File: src/rtl/hyperbus_pkg.sv
// Shared types for the HyperBus PHY delay trainer: tap/length types, FSM states, train pattern.
package hyperbus_pkg;

  typedef logic [3:0] tap_t;
  typedef logic [4:0] win_len_t;

  typedef enum logic [2:0] {
    StIdle,
    StSettle,
    StReq,
    StWait,
    StEval,
    StFinish
  } train_state_e;

  localparam logic [15:0] TrainPatternDefault = 16'hA5C3;

  // Floor centre of a window; lo + len - 1 never exceeds 15, so no overflow.
  function automatic tap_t win_centre(tap_t lo, win_len_t len);
    win_len_t half;
    half = (len - 5'd1) >> 1;
    return lo + tap_t'(half);
  endfunction

endpackage

File: src/rtl/hyperbus_train_window.sv
// Run tracker for the delay trainer: follows the current passing run and keeps the longest one.
module hyperbus_train_window
  import hyperbus_pkg::*;
(
  input  logic     clk_i,
  input  logic     rst_ni,
  input  logic     clear_i,
  input  logic     eval_i,
  input  logic     pass_i,
  input  tap_t     tap_i,
  output tap_t     best_lo_o,
  output win_len_t best_len_o
);

  tap_t     cur_lo_q, cur_lo_d, best_lo_q, best_lo_d;
  win_len_t cur_len_q, cur_len_d, best_len_q, best_len_d;
  tap_t     run_lo;
  win_len_t run_len;

  always_comb begin
    cur_lo_d   = cur_lo_q;
    cur_len_d  = cur_len_q;
    best_lo_d  = best_lo_q;
    best_len_d = best_len_q;
    run_lo     = (cur_len_q == '0) ? tap_i : cur_lo_q;
    run_len    = cur_len_q + 5'd1;
    if (clear_i) begin
      cur_lo_d   = '0;
      cur_len_d  = '0;
      best_lo_d  = '0;
      best_len_d = '0;
    end else if (eval_i) begin
      if (pass_i) begin
        cur_lo_d  = run_lo;
        cur_len_d = run_len;
        // Strictly greater: the earliest of equal-length windows is kept.
        if (run_len > best_len_q) begin
          best_lo_d  = run_lo;
          best_len_d = run_len;
        end
      end else begin
        cur_len_d = '0;
      end
    end
  end

  always_ff @(posedge clk_i or negedge rst_ni) begin
    if (!rst_ni) begin
      cur_lo_q   <= '0;
      cur_len_q  <= '0;
      best_lo_q  <= '0;
      best_len_q <= '0;
    end else begin
      cur_lo_q   <= cur_lo_d;
      cur_len_q  <= cur_len_d;
      best_lo_q  <= best_lo_d;
      best_len_q <= best_len_d;
    end
  end

  assign best_lo_o  = best_lo_q;
  assign best_len_o = best_len_q;

endmodule

File: src/rtl/hyperbus_delay_trainer.sv
// RX strobe delay trainer: sweeps all taps with test reads and programs the best window centre.
// Optional response timeout in WAIT is enabled by defining HYPERBUS_TRAIN_TIMEOUT_EN.
module hyperbus_delay_trainer
  import hyperbus_pkg::*;
#(
  parameter int unsigned          NumTaps      = 16,
  parameter int unsigned          DataWidth    = 16,
  parameter logic [DataWidth-1:0] TrainPattern = DataWidth'(TrainPatternDefault),
  parameter int unsigned          SettleCycles = 4,
  parameter logic [3:0]           DefaultDelay = 4'd8
`ifdef HYPERBUS_TRAIN_TIMEOUT_EN
  ,
  parameter int unsigned          TimeoutCycles = 64
`endif
) (
  input  logic                 clk_i,
  input  logic                 rst_ni,
  input  logic                 start_i,
  output logic                 busy_o,
  output logic                 done_o,
  output logic                 fail_o,
  output logic [3:0]           delay_o,
  output logic [3:0]           win_lo_o,
  output logic [4:0]           win_len_o,
  output logic                 test_valid_o,
  input  logic                 test_ready_i,
  input  logic                 resp_valid_i,
  input  logic [DataWidth-1:0] resp_data_i,
  input  logic                 resp_error_i
);

  localparam int unsigned SettleW = (SettleCycles > 1) ? $clog2(SettleCycles) : 1;
  localparam tap_t        LastTap = tap_t'(NumTaps - 1);

  train_state_e state_q, state_d;
  tap_t         tap_q, tap_d, delay_q, delay_d, win_lo_q, win_lo_d;
  win_len_t     win_len_q, win_len_d;
  logic [SettleW-1:0] settle_q, settle_d;
  logic         test_valid_q, test_valid_d;
  logic         done_q, done_d, fail_q, fail_d, busy_q, busy_d, pass_q, pass_d;
  logic         win_clear, win_eval;
  tap_t         best_lo;
  win_len_t     best_len;

`ifdef HYPERBUS_TRAIN_TIMEOUT_EN
  localparam int unsigned ToW = (TimeoutCycles > 1) ? $clog2(TimeoutCycles) : 1;
  logic [ToW-1:0] to_cnt_q, to_cnt_d;
`endif

  always_comb begin
    state_d      = state_q;
    tap_d        = tap_q;
    delay_d      = delay_q;
    settle_d     = settle_q;
    test_valid_d = test_valid_q;
    done_d       = 1'b0;
    fail_d       = fail_q;
    win_lo_d     = win_lo_q;
    win_len_d    = win_len_q;
    pass_d       = pass_q;
    win_clear    = 1'b0;
    win_eval     = (state_q == StEval);
`ifdef HYPERBUS_TRAIN_TIMEOUT_EN
    to_cnt_d     = to_cnt_q;
`endif
    unique case (state_q)
      StIdle: begin
        if (start_i) begin
          tap_d     = '0;
          delay_d   = '0;
          fail_d    = 1'b0;
          settle_d  = '0;
          win_clear = 1'b1;
          state_d   = StSettle;
        end
      end
      StSettle: begin
        if (settle_q == SettleW'(SettleCycles - 1)) begin
          settle_d = '0;
          state_d  = StReq;
        end else begin
          settle_d = settle_q + SettleW'(1);
        end
      end
      StReq: begin
        // First REQ cycle raises valid; it then holds until the handshake.
        if (!test_valid_q) begin
          test_valid_d = 1'b1;
        end else if (test_ready_i) begin
          test_valid_d = 1'b0;
          state_d      = StWait;
`ifdef HYPERBUS_TRAIN_TIMEOUT_EN
          to_cnt_d     = '0;
`endif
        end
      end
      StWait: begin
        if (resp_valid_i) begin
          pass_d  = !resp_error_i && (resp_data_i == TrainPattern);
          state_d = StEval;
        end
`ifdef HYPERBUS_TRAIN_TIMEOUT_EN
        else if (to_cnt_q == ToW'(TimeoutCycles - 1)) begin
          pass_d  = 1'b0;
          state_d = StEval;
        end else begin
          to_cnt_d = to_cnt_q + ToW'(1);
        end
`endif
      end
      StEval: begin
        if (tap_q == LastTap) begin
          state_d = StFinish;
        end else begin
          tap_d    = tap_q + 4'd1;
          delay_d  = tap_q + 4'd1;
          settle_d = '0;
          state_d  = StSettle;
        end
      end
      StFinish: begin
        done_d    = 1'b1;
        win_lo_d  = best_lo;
        win_len_d = best_len;
        if (best_len == '0) begin
          fail_d  = 1'b1;
          delay_d = DefaultDelay;
        end else begin
          delay_d = win_centre(best_lo, best_len);
        end
        state_d = StIdle;
      end
      default: state_d = StIdle;
    endcase
    busy_d = (state_d != StIdle);
  end

  always_ff @(posedge clk_i or negedge rst_ni) begin
    if (!rst_ni) begin
      state_q      <= StIdle;
      tap_q        <= '0;
      delay_q      <= DefaultDelay;
      settle_q     <= '0;
      test_valid_q <= 1'b0;
      done_q       <= 1'b0;
      fail_q       <= 1'b0;
      busy_q       <= 1'b0;
      pass_q       <= 1'b0;
      win_lo_q     <= '0;
      win_len_q    <= '0;
`ifdef HYPERBUS_TRAIN_TIMEOUT_EN
      to_cnt_q     <= '0;
`endif
    end else begin
      state_q      <= state_d;
      tap_q        <= tap_d;
      delay_q      <= delay_d;
      settle_q     <= settle_d;
      test_valid_q <= test_valid_d;
      done_q       <= done_d;
      fail_q       <= fail_d;
      busy_q       <= busy_d;
      pass_q       <= pass_d;
      win_lo_q     <= win_lo_d;
      win_len_q    <= win_len_d;
`ifdef HYPERBUS_TRAIN_TIMEOUT_EN
      to_cnt_q     <= to_cnt_d;
`endif
    end
  end

  hyperbus_train_window u_window (
    .clk_i      (clk_i),
    .rst_ni     (rst_ni),
    .clear_i    (win_clear),
    .eval_i     (win_eval),
    .pass_i     (pass_q),
    .tap_i      (tap_q),
    .best_lo_o  (best_lo),
    .best_len_o (best_len)
  );

  assign busy_o       = busy_q;
  assign done_o       = done_q;
  assign fail_o       = fail_q;
  assign delay_o      = delay_q;
  assign win_lo_o     = win_lo_q;
  assign win_len_o    = win_len_q;
  assign test_valid_o = test_valid_q;

endmodule

File: config.mk
export PLATFORM = ihp-sg13g2
export DESIGN_NAME = hyperbus_delay_trainer
export DESIGN_NICKNAME = d
export VERILOG_FILES = /design/src/rtl/hyperbus_pkg.sv /design/src/rtl/hyperbus_train_window.sv /design/src/rtl/hyperbus_delay_trainer.sv
export SDC_FILE = /design/constraint.sdc
export NUM_CORES = 1
export LEC_CHECK = 0
export ABC_AREA = 0
export BUFFER_PORTS_ARGS = -buffer_cell sg13g2_buf_1
export CAP_MARGIN = 10
export CORE_ASPECT_RATIO = 0.9
export CORE_UTILIZATION = 46
export CTS_CLUSTER_DIAMETER = 60
export CTS_CLUSTER_SIZE = 4
export DETAILED_ROUTE_END_ITERATION = 8
export MAX_ROUTING_LAYER = Metal4
export PLACE_DENSITY = 0.78
export SLEW_MARGIN = 5
export SYNTH_ARGS = -nofsm -noshare
export SYNTH_HDL_FRONTEND = slang
export SYNTH_SLANG_ARGS = --single-unit
File: constraint.sdc
create_clock -name clk_i -period 3 [get_ports clk_i]
set_input_delay 0.15 -clock clk_i [delete_from_list [all_inputs] [get_ports clk_i]]
set_output_delay 0.15 -clock clk_i [all_outputs]
set_load 0.01 [all_outputs]
Word level (Yosys, flattened, before mapping)
Index checks and enable logic that the tools add are counted.
{"block": "word_totals", "ff_bits": 45, "ram_bits": 0, "in_bits": 22, "latch_bits": 0, "mem_count": 0, "romBits": 0}
{"block": "classes", "n_reduce_logical": 20, "order_cmp": 1, "mul": 0, "shifts": 0, "n_div": 0, "n_addsub": 5, "n_eq_ne": 11, "n_bitwise": 0, "muxes": 39}
{"op": "two-way mux 4 bit", "n": 11}
{"op": "two-way mux 5 bit", "n": 7}
{"op": "two-way mux 3 bit", "n": 6}
{"op": "equality test 16 bit (second input constant)", "n": 1}
{"op": "case mux 3 bit (5 select lines)", "n": 1}
{"op": "AND reduction 3 bit", "n": 5}
{"op": "case mux 4 bit (3 select lines)", "n": 1}
{"op": "zero test 5 bit", "n": 2}
{"op": "nonzero test 2 bit", "n": 5}
{"op": "nonzero test 3 bit", "n": 3}
{"op": "case mux 4 bit (2 select lines)", "n": 1}
{"op": "two-way mux 1 bit", "n": 7}
{"op": "equality test 3 x 2 -> 1 bit (second input constant)", "n": 2}
{"op": "equality test 3 bit (second input constant)", "n": 2}
{"op": "two-way mux 2 bit", "n": 3}
{"op": "inequality test 2 bit (second input constant)", "n": 3}
{"op": "case mux 2 bit (3 select lines)", "n": 1}
{"op": "adder 5 x 1 -> 5 bit (second input constant)", "n": 1}
{"op": "> comparator 5 bit", "n": 1}
{"op": "subtractor 5 x 1 -> 5 bit (second input constant)", "n": 1}
{"op": "adder 4 x 1 -> 4 bit (second input constant)", "n": 1}
{"op": "adder 4 bit", "n": 1}
{"op": "equality test 4 bit (second input constant)", "n": 1}
{"op": "AND reduction 2 bit", "n": 2}
{"op": "other kinds (7)", "n": 7}

Logic depth before layout (Yosys ltp)
Gate-level depths: netlist of run 1.
{"block": "depth", "depth_word": 6, "mapped_depth": 9}

Hierarchy
From an unflattened synthesis of run 1, not the netlist that was laid out.
{"block": "unflattened", "cells_unflattened": 326, "hier_area_um2": 5083.6}
{"mod": "hyperbus_delay_trainer", "seq_area_each_um2": 1322.7, "area_each_um2": 3071.5, "cells_each": 197, "n_inst": 1}
{"mod": "hyperbus_train_window", "seq_area_each_um2": 881.8, "area_each_um2": 2012.1, "cells_each": 129, "n_inst": 1}

Least setup slack after synthesis of run 1
OpenSTA, ideal clock, no wires.
{"block": "synth_timing", "path_type": "register -> register", "from": "register u_window.cur_len_q[0]", "to": "register u_window.best_len_q[0] (netlist: u_window.best_len_o[0])", "path_stages_with_launch": 9, "required_ns": 2.885, "n_path_buf": 1, "arrival_ns": 1.220, "path_slack_ns": 1.665, "cell_sequence": "dfrbpq_1 -> buf_8 -> nand2b_1 -> a221oi_1 -> nor4_1 -> a221oi_1 -> nor4_2 -> mux2_1 -> inv_1"}
{"block": "synth_between", "elab_chain_cells": 5, "elab_cells_between_ends": 8, "classes_between": "add/sub (1); order compare (1); mux (4); reduce/logical (2)"}
{"element": "start: declaration", "line_no": "hyperbus_train_window.sv:16", "source": "win_len_t cur_len_q, cur_len_d, best_len_q, best_len_d;"}
{"element": "start signal: assignment", "line_no": "hyperbus_train_window.sv:55", "source": "cur_len_q <= cur_len_d;"}
{"element": "adder 5 x 1 -> 5 bit (*)", "line_no": "hyperbus_train_window.sv:26", "source": "run_len = cur_len_q + 5'd1;"}
{"element": "branches (longest 4 deep; another with > comparator 5 bit)"}
{"element": "end signal: assignment", "line_no": "hyperbus_train_window.sv:57", "source": "best_len_q <= best_len_d;"}
{"element": "end: declaration", "line_no": "hyperbus_train_window.sv:16"}
Every way passes the cells marked *. The select of a mux whose other input is x is not followed.
A chain may end at the register's enable or synchronous reset.

Worst setup path in the final report of run 1
{"block": "layout_timing", "from": "register u_window.best_len_q[0] (netlist: u_window.best_len_o[0])", "to": "register delay_q[2] (netlist: delay_o[2])"}
{"block": "layout_between", "elab_chain_cells": 4, "elab_cells_between_ends": 5, "classes_between": "add/sub (2); mux (2); reduce/logical (1)"}
{"element": "subtractor 5 x 1 -> 5 bit", "line_no": "hyperbus_pkg.sv:21", "source": "half = (len - 5'd1) >> 1;"}
{"element": "adder 4 bit", "line_no": "hyperbus_pkg.sv:22", "source": "return lo + tap_t'(half);"}
{"element": "two-way mux 4 bit (*)", "line_no": "hyperbus_delay_trainer.sv:125", "source": "if (best_len == '0) begin"}
{"element": "case mux 4 bit (3 select lines) (*)", "line_no": "hyperbus_delay_trainer.sv:66", "source": "unique case (state_q)"}
{"element": "end signal: assignment", "line_no": "hyperbus_delay_trainer.sv:142", "source": "delay_q <= DefaultDelay;"}
{"element": "end signal: assignment", "line_no": "hyperbus_delay_trainer.sv:157", "source": "delay_q <= delay_d;"}
{"element": "end: declaration", "line_no": "hyperbus_delay_trainer.sv:36", "source": "tap_t tap_q, tap_d, delay_q, delay_d, win_lo_q, win_lo_d;"}
Every way passes the cells marked *; elsewhere a longest branch is shown, timed or not.

==> results.sh, run 1 <==
export IMPL_worstMarginPinSlew_ns=0.341
export IMPL_combPwrFrac=0.165
export IMPL_syn_nets=315
export IMPL_worstPathArrival_ns=1.70
export IMPL_grt_start_max_net_pins=9
export IMPL_finalMaxSlewViolations=0
export IMPL_drive_gt1_frac=0.0431
export IMPL_cts_tree="done"
export IMPL_std_cell_rows=24
export IMPL_power_density_mw_per_mm2=282
export IMPL_cts_root_buf="buf_4"
export IMPL_setup_viol=0
export IMPL_p_sw_mw=0.307
export IMPL_area_delta_synth_final_pct=8.39
export IMPL_initial_core_util=0.487
export IMPL_cts_buffers=9
export IMPL_netlist_area_mm2=0.00467
export IMPL_p_int_mw=1.12
export IMPL_drt_iter0_markers=110
export IMPL_required_ns=3.10
export IMPL_status="finished, final reports clean"
export IMPL_cts_setup_buffers=0
export IMPL_period_share=0.535
export IMPL_finalHoldViolCount=0
export IMPL_yosys_warnings=1
export IMPL_drt_wl_total_um=8270
export IMPL_path_class="reg2reg"
export IMPL_clockBufferDepth=2
export IMPL_post_cts_resized=0
export IMPL_clkTransAtPathRegs_ns=0.04
export IMPL_syn_avg_cell_area_um2=15.9
export IMPL_gr_total_overflow=0
export IMPL_hp_class="in2reg"
export IMPL_pin_count=39
export IMPL_grt_pass1_wl_um=13300
export IMPL_clock_sinks=45
export IMPL_final_nets=369
export IMPL_dp_hpwl_um=6460
export IMPL_maxSlewHeadroom=0.864
export IMPL_hold_buffers=0
export IMPL_gp_congestion=0.573
export IMPL_setup_slack_ns=1.40
export IMPL_gr_usage_all_layers=0.0865
export IMPL_coreArea_mm2=0.00958
export IMPL_peakVddDrop_mv=6.19
export IMPL_synth_seq_area_share=0.472
export IMPL_ys_flop_type="dfrbpq_1"
export IMPL_crit_fanout=8
export IMPL_cp_start_kind="flip-flop"
export IMPL_vias_per_cell=6.37
export IMPL_io_buffers=38
export IMPL_drtPass1Iterations=4
export IMPL_drcViolationCount=0
export IMPL_n_antenna_cell=0
export IMPL_vias=2216
export IMPL_clk_latency_ns=0.23
export IMPL_grt_setup_unrepaired="no"
export IMPL_avgRoutedWirePerCell_um=23.8
export IMPL_ys_types=31
export IMPL_timing_fmax_mhz=623
export IMPL_drv_fanout=0
export IMPL_final_common_cell="buf_1"
export IMPL_fillers=540
export IMPL_detail_route_antenna_nets=0
export IMPL_p_clk_frac=0.172
export IMPL_die_y_um=131
export IMPL_sw_frac_of_total=0.216
export IMPL_mostFrequentLayoutCells="60 x buf_1, 45 x dfrbpq_1, 35 x nand2_1"
export IMPL_final_util=0.528
export IMPL_nWellTaps=0
export IMPL_skew_ns=0.00626
export IMPL_ys_ff_latch=45
export IMPL_antenna_found_initial=0
export IMPL_grt_pass1_vias=2267
export IMPL_pwr_share_seq=0.663
export IMPL_die_w_um=141
export IMPL_place_ws_ns=1.43
export IMPL_die_area_mm2=0.0184
export IMPL_tns_ns=0
export IMPL_min_period_ns=1.60
export IMPL_p_leak_nw=303
export IMPL_htree_levels=3
export IMPL_cap_violations=0
export IMPL_worstSetupEndpointType="flip-flop"
export IMPL_synthCells=293
-- cells by family (layout without fill, tap and decap cells) --
logic type      after synthesis  count (layout)  share of synthesized area
mux                          10              10                     0.0389
buf+inv                      33              88                     0.0599
compound gates               73              73                      0.162
flops                        45              45                      0.472
xor+xnor                     13              13                     0.0404
simple gates                119             119                      0.226
-- critical path, stage by stage (launching register included) --
cell and delay (ns):
dfrbpq_1 0.19, buf_1 0.13, buf_1 0.14, a22oi_1 0.12, nor3_1 0.06, a221oi_1 0.19, xnor2_1 0.21, mux2_1 0.20
mux2_1 0.13, o21ai_1 0.09
-- cell usage after synthesis, types with 7 or more instances --
cell / n / share of area
mux2_1: 10 / 0.039
nand2b_1: 12 / 0.023
buf_1: 7 / 0.011
a21oi_1: 20 / 0.039
nor2b_1: 11 / 0.021
nor3_1: 8 / 0.016
dfrbpq_1: 45 / 0.47
a21o_1: 10 / 0.027
nand2_1: 35 / 0.054
xnor2_1: 11 / 0.034
inv_1: 15 / 0.017
o21ai_1: 28 / 0.054
a221oi_1: 9 / 0.028
nor2_1: 17 / 0.026
-- per-layer routing --
| metal | wire length, um | vias up | global-route usage |
|---|---|---|---|
| Metal1 | - | 1162 | - |
| Metal2 | 4420 | 994 | 0.157 |
| Metal3 | 3510 | 60 | 0.0992 |
| Metal4 | 341 | 0 | 0 |
| Metal5 | 0 | - | - |
-- state kept, by name (all words and copies together), names as in the netlist, 2 cells and up --
name and count:
u_window.best_len_o 5, win_len_o 5, u_window.cur_len_q 5, settle_q 2, tap_q 4, win_lo_o 4, u_window.cur_lo_q 4, state_q 3
u_window.best_lo_o 4, delay_o 4
-- final timing paths --
check	startpoint	to	slack, ns	cells past startpoint
min in group asynchronous	rst_ni	win_lo_o[3]	0.20	1
max in group asynchronous	rst_ni	state_q[2]	2.05	4
max	u_window.best_len_o[0]	delay_o[2]	1.40	9
max reg2reg	u_window.best_len_o[0]	delay_o[2]	1.40	9
min	resp_data_i[2]	pass_q	0.12	3
min reg2reg	win_len_o[2]	win_len_o[2]	0.29	2
-- stage by stage --
step,hold WS (ns),cell area [um2],power [mW],instances
6_report,0.123,5060,1.43,348
5_1_grt,0.103,5060,1.49,348
4_1_cts,0.111,5060,1.43,348
3_5_place_dp,0.279,4910,1.19,336
3_3_place_gp,0.270,4910,1.18,336
2_1_floorplan,0.247,4670,1.11,293
-- power groups by stage --
stage               combinational, mW  sequential, mW  clock, mW
floorplan                       0.155           0.954          0
global placement                0.229           0.954          0
detailed placement              0.235           0.955          0
CTS                             0.237           0.945      0.252
global route                    0.260           0.950      0.274
finish                          0.235           0.945      0.246
-- final cells by class --
class	count	area [um2]	area share
multi-input cells	215	2180	0.432
clock buffers	9	131	0.0258
repair buffers	60	435	0.0861
inverters	16	88.9	0.0176
clock inverters	3	16.3	0.00323
flip-flops and latches	45	2200	0.436
(Power assumes the default switching activity.)
==> run 2: changes to the inputs <==
--- a/config.mk
+++ b/config.mk
@@ -14,7 +14,7 @@
 export CTS_CLUSTER_SIZE = 4
 export DETAILED_ROUTE_END_ITERATION = 8
 export MAX_ROUTING_LAYER = Metal4
-export PLACE_DENSITY = 0.78
+export PLACE_DENSITY = 0.81
 export SLEW_MARGIN = 5
 export SYNTH_ARGS = -nofsm -noshare
 export SYNTH_HDL_FRONTEND = slang
==> constraint.sdc (replaced) <==
create_clock -name clk_i -period 1.41 [get_ports clk_i]
set_input_delay 0.0705 -clock clk_i [delete_from_list [all_inputs] [get_ports clk_i]]
set_output_delay 0.0705 -clock clk_i [all_outputs]
set_load 0.01 [all_outputs]
==> results.sh, run 2 (synthesis results as in run 1) <==
export IMPL_dp_hpwl_um=6900
export IMPL_critPathCapture="delay_o[3]"
export IMPL_avgRoutedWirePerCell_um=24.5
export IMPL_drtPass1Iterations=4
export IMPL_violations="negative setup slack"
export IMPL_std_cell_rows=24
export IMPL_power_total_mw=3.06
export IMPL_r2r_start="u_window.best_len_o[2]"
export IMPL_clockBufferDepth=2
export IMPL_htree_levels=3
export IMPL_rr_worst_depth=9
export IMPL_grt_start_max_net_pins=9
export IMPL_peakVddDrop_mv=6.30
export IMPL_final_nets=403
export IMPL_grt_setup_unrepaired="yes"
export IMPL_mostFrequentLayoutCells="82 x buf_1, 39 x dfrbpq_1, 35 x nand2_1"
export IMPL_final_util=0.567
export IMPL_gp_congestion=0.563
export IMPL_tns_ns=-0.0241
export IMPL_period_share=1.02
export IMPL_maxSlewHeadroom=0.860
export IMPL_die_y_um=131
export IMPL_status="finished, violations left"
export IMPL_p_leak_nw=290
export IMPL_cts_tree="done"
export IMPL_path_class="reg2reg"
export IMPL_place_ws_ns=-0.120
export IMPL_clkTransAtPathRegs_ns=0.04
export IMPL_timing_fmax_mhz=698
export IMPL_finalHoldViolCount=0
export IMPL_gr_usage_all_layers=0.0913
export IMPL_worstSetupEndpointType="flip-flop"
export IMPL_vias=2412
export IMPL_hp_class="in2reg"
export IMPL_clk_latency_ns=0.23
export IMPL_min_period_ns=1.43
export IMPL_vias_per_cell=6.31
export IMPL_nWellTaps=0
export IMPL_grt_pass1_wl_um=14100
export IMPL_drv_fanout=0
export IMPL_hold_buffers=0
export IMPL_dp_cells=359
export IMPL_grt_pass1_vias=2356
export IMPL_clock_sinks=45
export IMPL_gr_total_overflow=0
export IMPL_fin_worst_hold_slack_ns=0.0388
export IMPL_worstMarginPinSlew_ns=0.350
export IMPL_hold_start="resp_data_i[2]"
export IMPL_cp_start_kind="flip-flop"
export IMPL_pin_count=39
export IMPL_cap_violations=0
export IMPL_detail_route_antenna_nets=0
export IMPL_setup_viol=2
export IMPL_cts_buffers=9
export IMPL_worstPathArrival_ns=1.52
export IMPL_finalMaxSlewViolations=0
export IMPL_drive_gt1_frac=0.105
export IMPL_io_buffers=38
export IMPL_final_common_cell="buf_1"
export IMPL_area_delta_synth_final_pct=16.3
export IMPL_hold_depth=3
export IMPL_critPathLaunch="u_window.best_len_o[2]"
export IMPL_r2r_slack_ns=-0.02
export IMPL_drcViolationCount=0
export IMPL_die_area_mm2=0.0184
export IMPL_skew_ns=0.00637
export IMPL_final_area_mm2=0.00543
export IMPL_r2r_end="delay_o[3]"
export IMPL_setup_slack_ns=-0.0223
export IMPL_drt_wl_total_um=9360
export IMPL_crit_fanout=7
export IMPL_initial_core_util=0.487
export IMPL_dpl_cell_area_mm2=0.00509
export IMPL_die_w_um=141
export IMPL_drt_iter0_markers=187
export IMPL_fin_cells=382
export IMPL_coreArea_mm2=0.00958
export IMPL_cts_root_buf="buf_4"
export IMPL_power_density_mw_per_mm2=563
export IMPL_required_ns=1.50
export IMPL_antenna_found_initial=0
export IMPL_n_antenna_cell=0
-- run 2: cell count changes in the layout (fill, tap and decap cells not counted), moves of 2 or more --
cell      change
buf_1        +22
buf_2         +7
dfrbpq_1      -6
dfrbpq_2      +6
nor2_1        -4
nor2_2        +4
buf_8         +3
buf_4         +2
-- run 2: worst min-delay path by stage --
stage,to
after floorplan,busy_o
after global placement,win_len_o[2]
after detailed placement,win_len_o[4]
after CTS,pass_q
after global routing,pass_q
final,pass_q
-- run 2: per-layer routing --
metal	global-route usage	vias to the layer above	wire [um]
Metal5	-	-	0
Metal4	0	0	792
Metal3	0.101	112	3590
Metal2	0.170	1071	4980
Metal1	-	1229	-
-- run 2: area by class of cell --
cell class,instances,area [um2]
inverter,16,88.9
sequential,45,2220
fill,508,4150
multi-input combinational,215,2220
clock inverter,3,16.3
clock buffer,9,131
timing repair buffer,94,758
-- run 2: critical path, stage by stage, from the launching register on --
cell	delay (ns)
dfrbpq_2	0.20
buf_8	0.09
buf_1	0.08
a21oi_1	0.11
a22oi_1	0.12
a21o_1	0.14
a22oi_1	0.12
nand4_1	0.14
xor2_1	0.14
a221oi_1	0.15
-- run 2: power breakdown --
part	switching [mW]	internal, mW
combinational	0.318	0.215
sequential	0.0598	1.94
clock	0.286	0.241
total	0.663	2.40
-- run 2: repair_timing --
| item | in CTS | in global routing |
|---|---|---|
| resized for setup | 7 | 18 |
| endpoints found under the setup margin | 4 | 15 |
| pin swaps | 3 | 8 |
| setup buffers | 2 | 9 |
==> run 3: changes to the inputs <==
--- a/config.mk
+++ b/config.mk
@@ -15,6 +15,7 @@
 export DETAILED_ROUTE_END_ITERATION = 8
 export MAX_ROUTING_LAYER = Metal4
 export PLACE_DENSITY = 0.81
+export REMOVE_ABC_BUFFERS = 1
 export SLEW_MARGIN = 5
 export SYNTH_ARGS = -nofsm -noshare
 export SYNTH_HDL_FRONTEND = slang
==> results.sh, run 3 (synthesis results as in run 1) <==
export IMPL_worstMarginPinSlew_ns=0.325
export IMPL_dp_cells=356
export IMPL_crit_fanout=8
export IMPL_fin_worst_hold_slack_ns=0.0363
export IMPL_io_buffers=38
export IMPL_status="finished, final reports clean"
export IMPL_std_cell_rows=24
export IMPL_setup_viol=0
export IMPL_period_share=0.951
export IMPL_final_common_cell="buf_1"
export IMPL_required_ns=1.51
export IMPL_power_density_mw_per_mm2=569
export IMPL_p_leak_nw=290
export IMPL_slowest_delay_ns=0.19
export IMPL_vias_per_cell=6.17
export IMPL_finalHoldViolCount=0
export IMPL_drt_wl_total_um=8540
export IMPL_grt_start_max_net_pins=9
export IMPL_worstSetupEndpointType="flip-flop"
export IMPL_dp_hpwl_um=6740
export IMPL_coreArea_mm2=0.00958
export IMPL_gr_total_overflow=0
export IMPL_cts_tree="done"
export IMPL_path_class="reg2reg"
export IMPL_cpMostUsedCell="mux2_1"
export IMPL_clkTransAtPathRegs_ns=0.04
export IMPL_skew_ns=0.00484
export IMPL_rr_worst_depth=9
export IMPL_dpl_cell_area_mm2=0.00512
export IMPL_hold_depth=3
export IMPL_timing_fmax_mhz=746
export IMPL_nWellTaps=0
export IMPL_pin_count=39
export IMPL_drcViolationCount=0
export IMPL_area_delta_synth_final_pct=14.4
export IMPL_hold_buffers=0
export IMPL_clock_sinks=45
export IMPL_detail_route_antenna_nets=0
export IMPL_die_w_um=141
export IMPL_clk_latency_ns=0.23
export IMPL_final_area_mm2=0.00534
export IMPL_maxSlewHeadroom=0.870
export IMPL_crit_chain="buf_4 -> a22oi_1 -> nor3_1 -> a221oi_1 -> buf_2 -> xnor2_1 -> mux2_1 -> mux2_1 -> o21ai_1"
export IMPL_hp_class="in2reg"
export IMPL_finalMaxSlewViolations=0
export IMPL_cts_buffers=9
export IMPL_cts_root_buf="buf_4"
export IMPL_peakVddDrop_mv=3.50
export IMPL_drv_fanout=0
export IMPL_mostFrequentLayoutCells="70 x buf_1, 39 x dfrbpq_1, 35 x nand2_1"
export IMPL_final_nets=392
export IMPL_fin_cells=371
export IMPL_drtPass1Iterations=4
export IMPL_htree_levels=3
export IMPL_gp_congestion=0.556
export IMPL_die_area_mm2=0.0184
export IMPL_grt_pass1_wl_um=13800
export IMPL_min_period_ns=1.34
export IMPL_vias=2290
export IMPL_grt_pass1_vias=2254
export IMPL_drive_gt1_frac=0.108
export IMPL_worstPathArrival_ns=1.44
export IMPL_gr_usage_all_layers=0.0896
export IMPL_cp_start_kind="flip-flop"
export IMPL_clockBufferDepth=2
export IMPL_antenna_found_initial=0
export IMPL_drt_iter0_markers=156
export IMPL_grt_setup_unrepaired="yes"
export IMPL_die_y_um=131
export IMPL_cp_slowest_cell="dfrbpq_2"
export IMPL_n_antenna_cell=0
export IMPL_cap_violations=0
export IMPL_avgRoutedWirePerCell_um=23.0
export IMPL_initial_core_util=0.487
==> run 3: final cells by class <==
type,count,area [um2]
Fill cell,541,4240
Sequential cell,45,2220
Multi-Input combinational cell,215,2210
Timing Repair Buffer,83,675
Clock buffer,9,131
Inverter,16,92.5
Clock inverter,3,16.3
==> run 3: through the flow <==
step	total power [mW]	worst slack (ns)	setup TNS (ns)	util
6_report	3.04	0.0695	0	0.557
5_1_grt	3.18	-0.0381	-0.131	0.557
4_1_cts	3.06	0.0153	0	0.549
3_5_place_dp	2.55	0.0347	0	0.534
3_3_place_gp	2.54	0.0901	0	0.534
2_1_floorplan	2.35	-0.156	-0.648	-
==> run 3: path summary, 6_finish.rpt <==
check	start	end	slack [ns]
setup / recovery	u_window.best_len_o[0]	delay_o[2]	0.07
hold / removal	resp_data_i[2]	pass_q	0.04
min in group asynchronous	rst_ni	u_window.cur_lo_q[3]	0.11
hold reg to reg	win_len_o[2]	win_len_o[2]	0.28
max in group asynchronous	rst_ni	u_window.cur_len_q[3]	0.91
setup reg to reg	u_window.best_len_o[0]	delay_o[2]	0.07
==> run 3: worst max-delay path, delay by kind of cell (launching register included) <==
family	cells	cell delay, ns
compound gates	3	0.29
xor+xnor	1	0.13
buf+inv	2	0.23
flops	1	0.19
mux	2	0.31
simple gates	1	0.06
==> run 3: what timing repair did <==
item                                    4_1_cts  5_1_grt
endpoints found under the setup margin        0       15
gates resized for setup                       0       17
setup buffers                                 0        3
==> run 3: per-layer routing <==
layer / vias up / wire (um) / track usage
Metal5: - / 0 / -
Metal4: 0 / 346 / 0
Metal3: 56 / 3320 / 0.0927
Metal2: 1022 / 4880 / 0.175
Metal1: 1212 / - / -
==> run 3: power breakdown <==
group          internal (mW)  switching [mW]  total [mW]
Combinational          0.212           0.297       0.509
Sequential              1.94          0.0760        2.02
Clock                  0.241           0.273       0.515
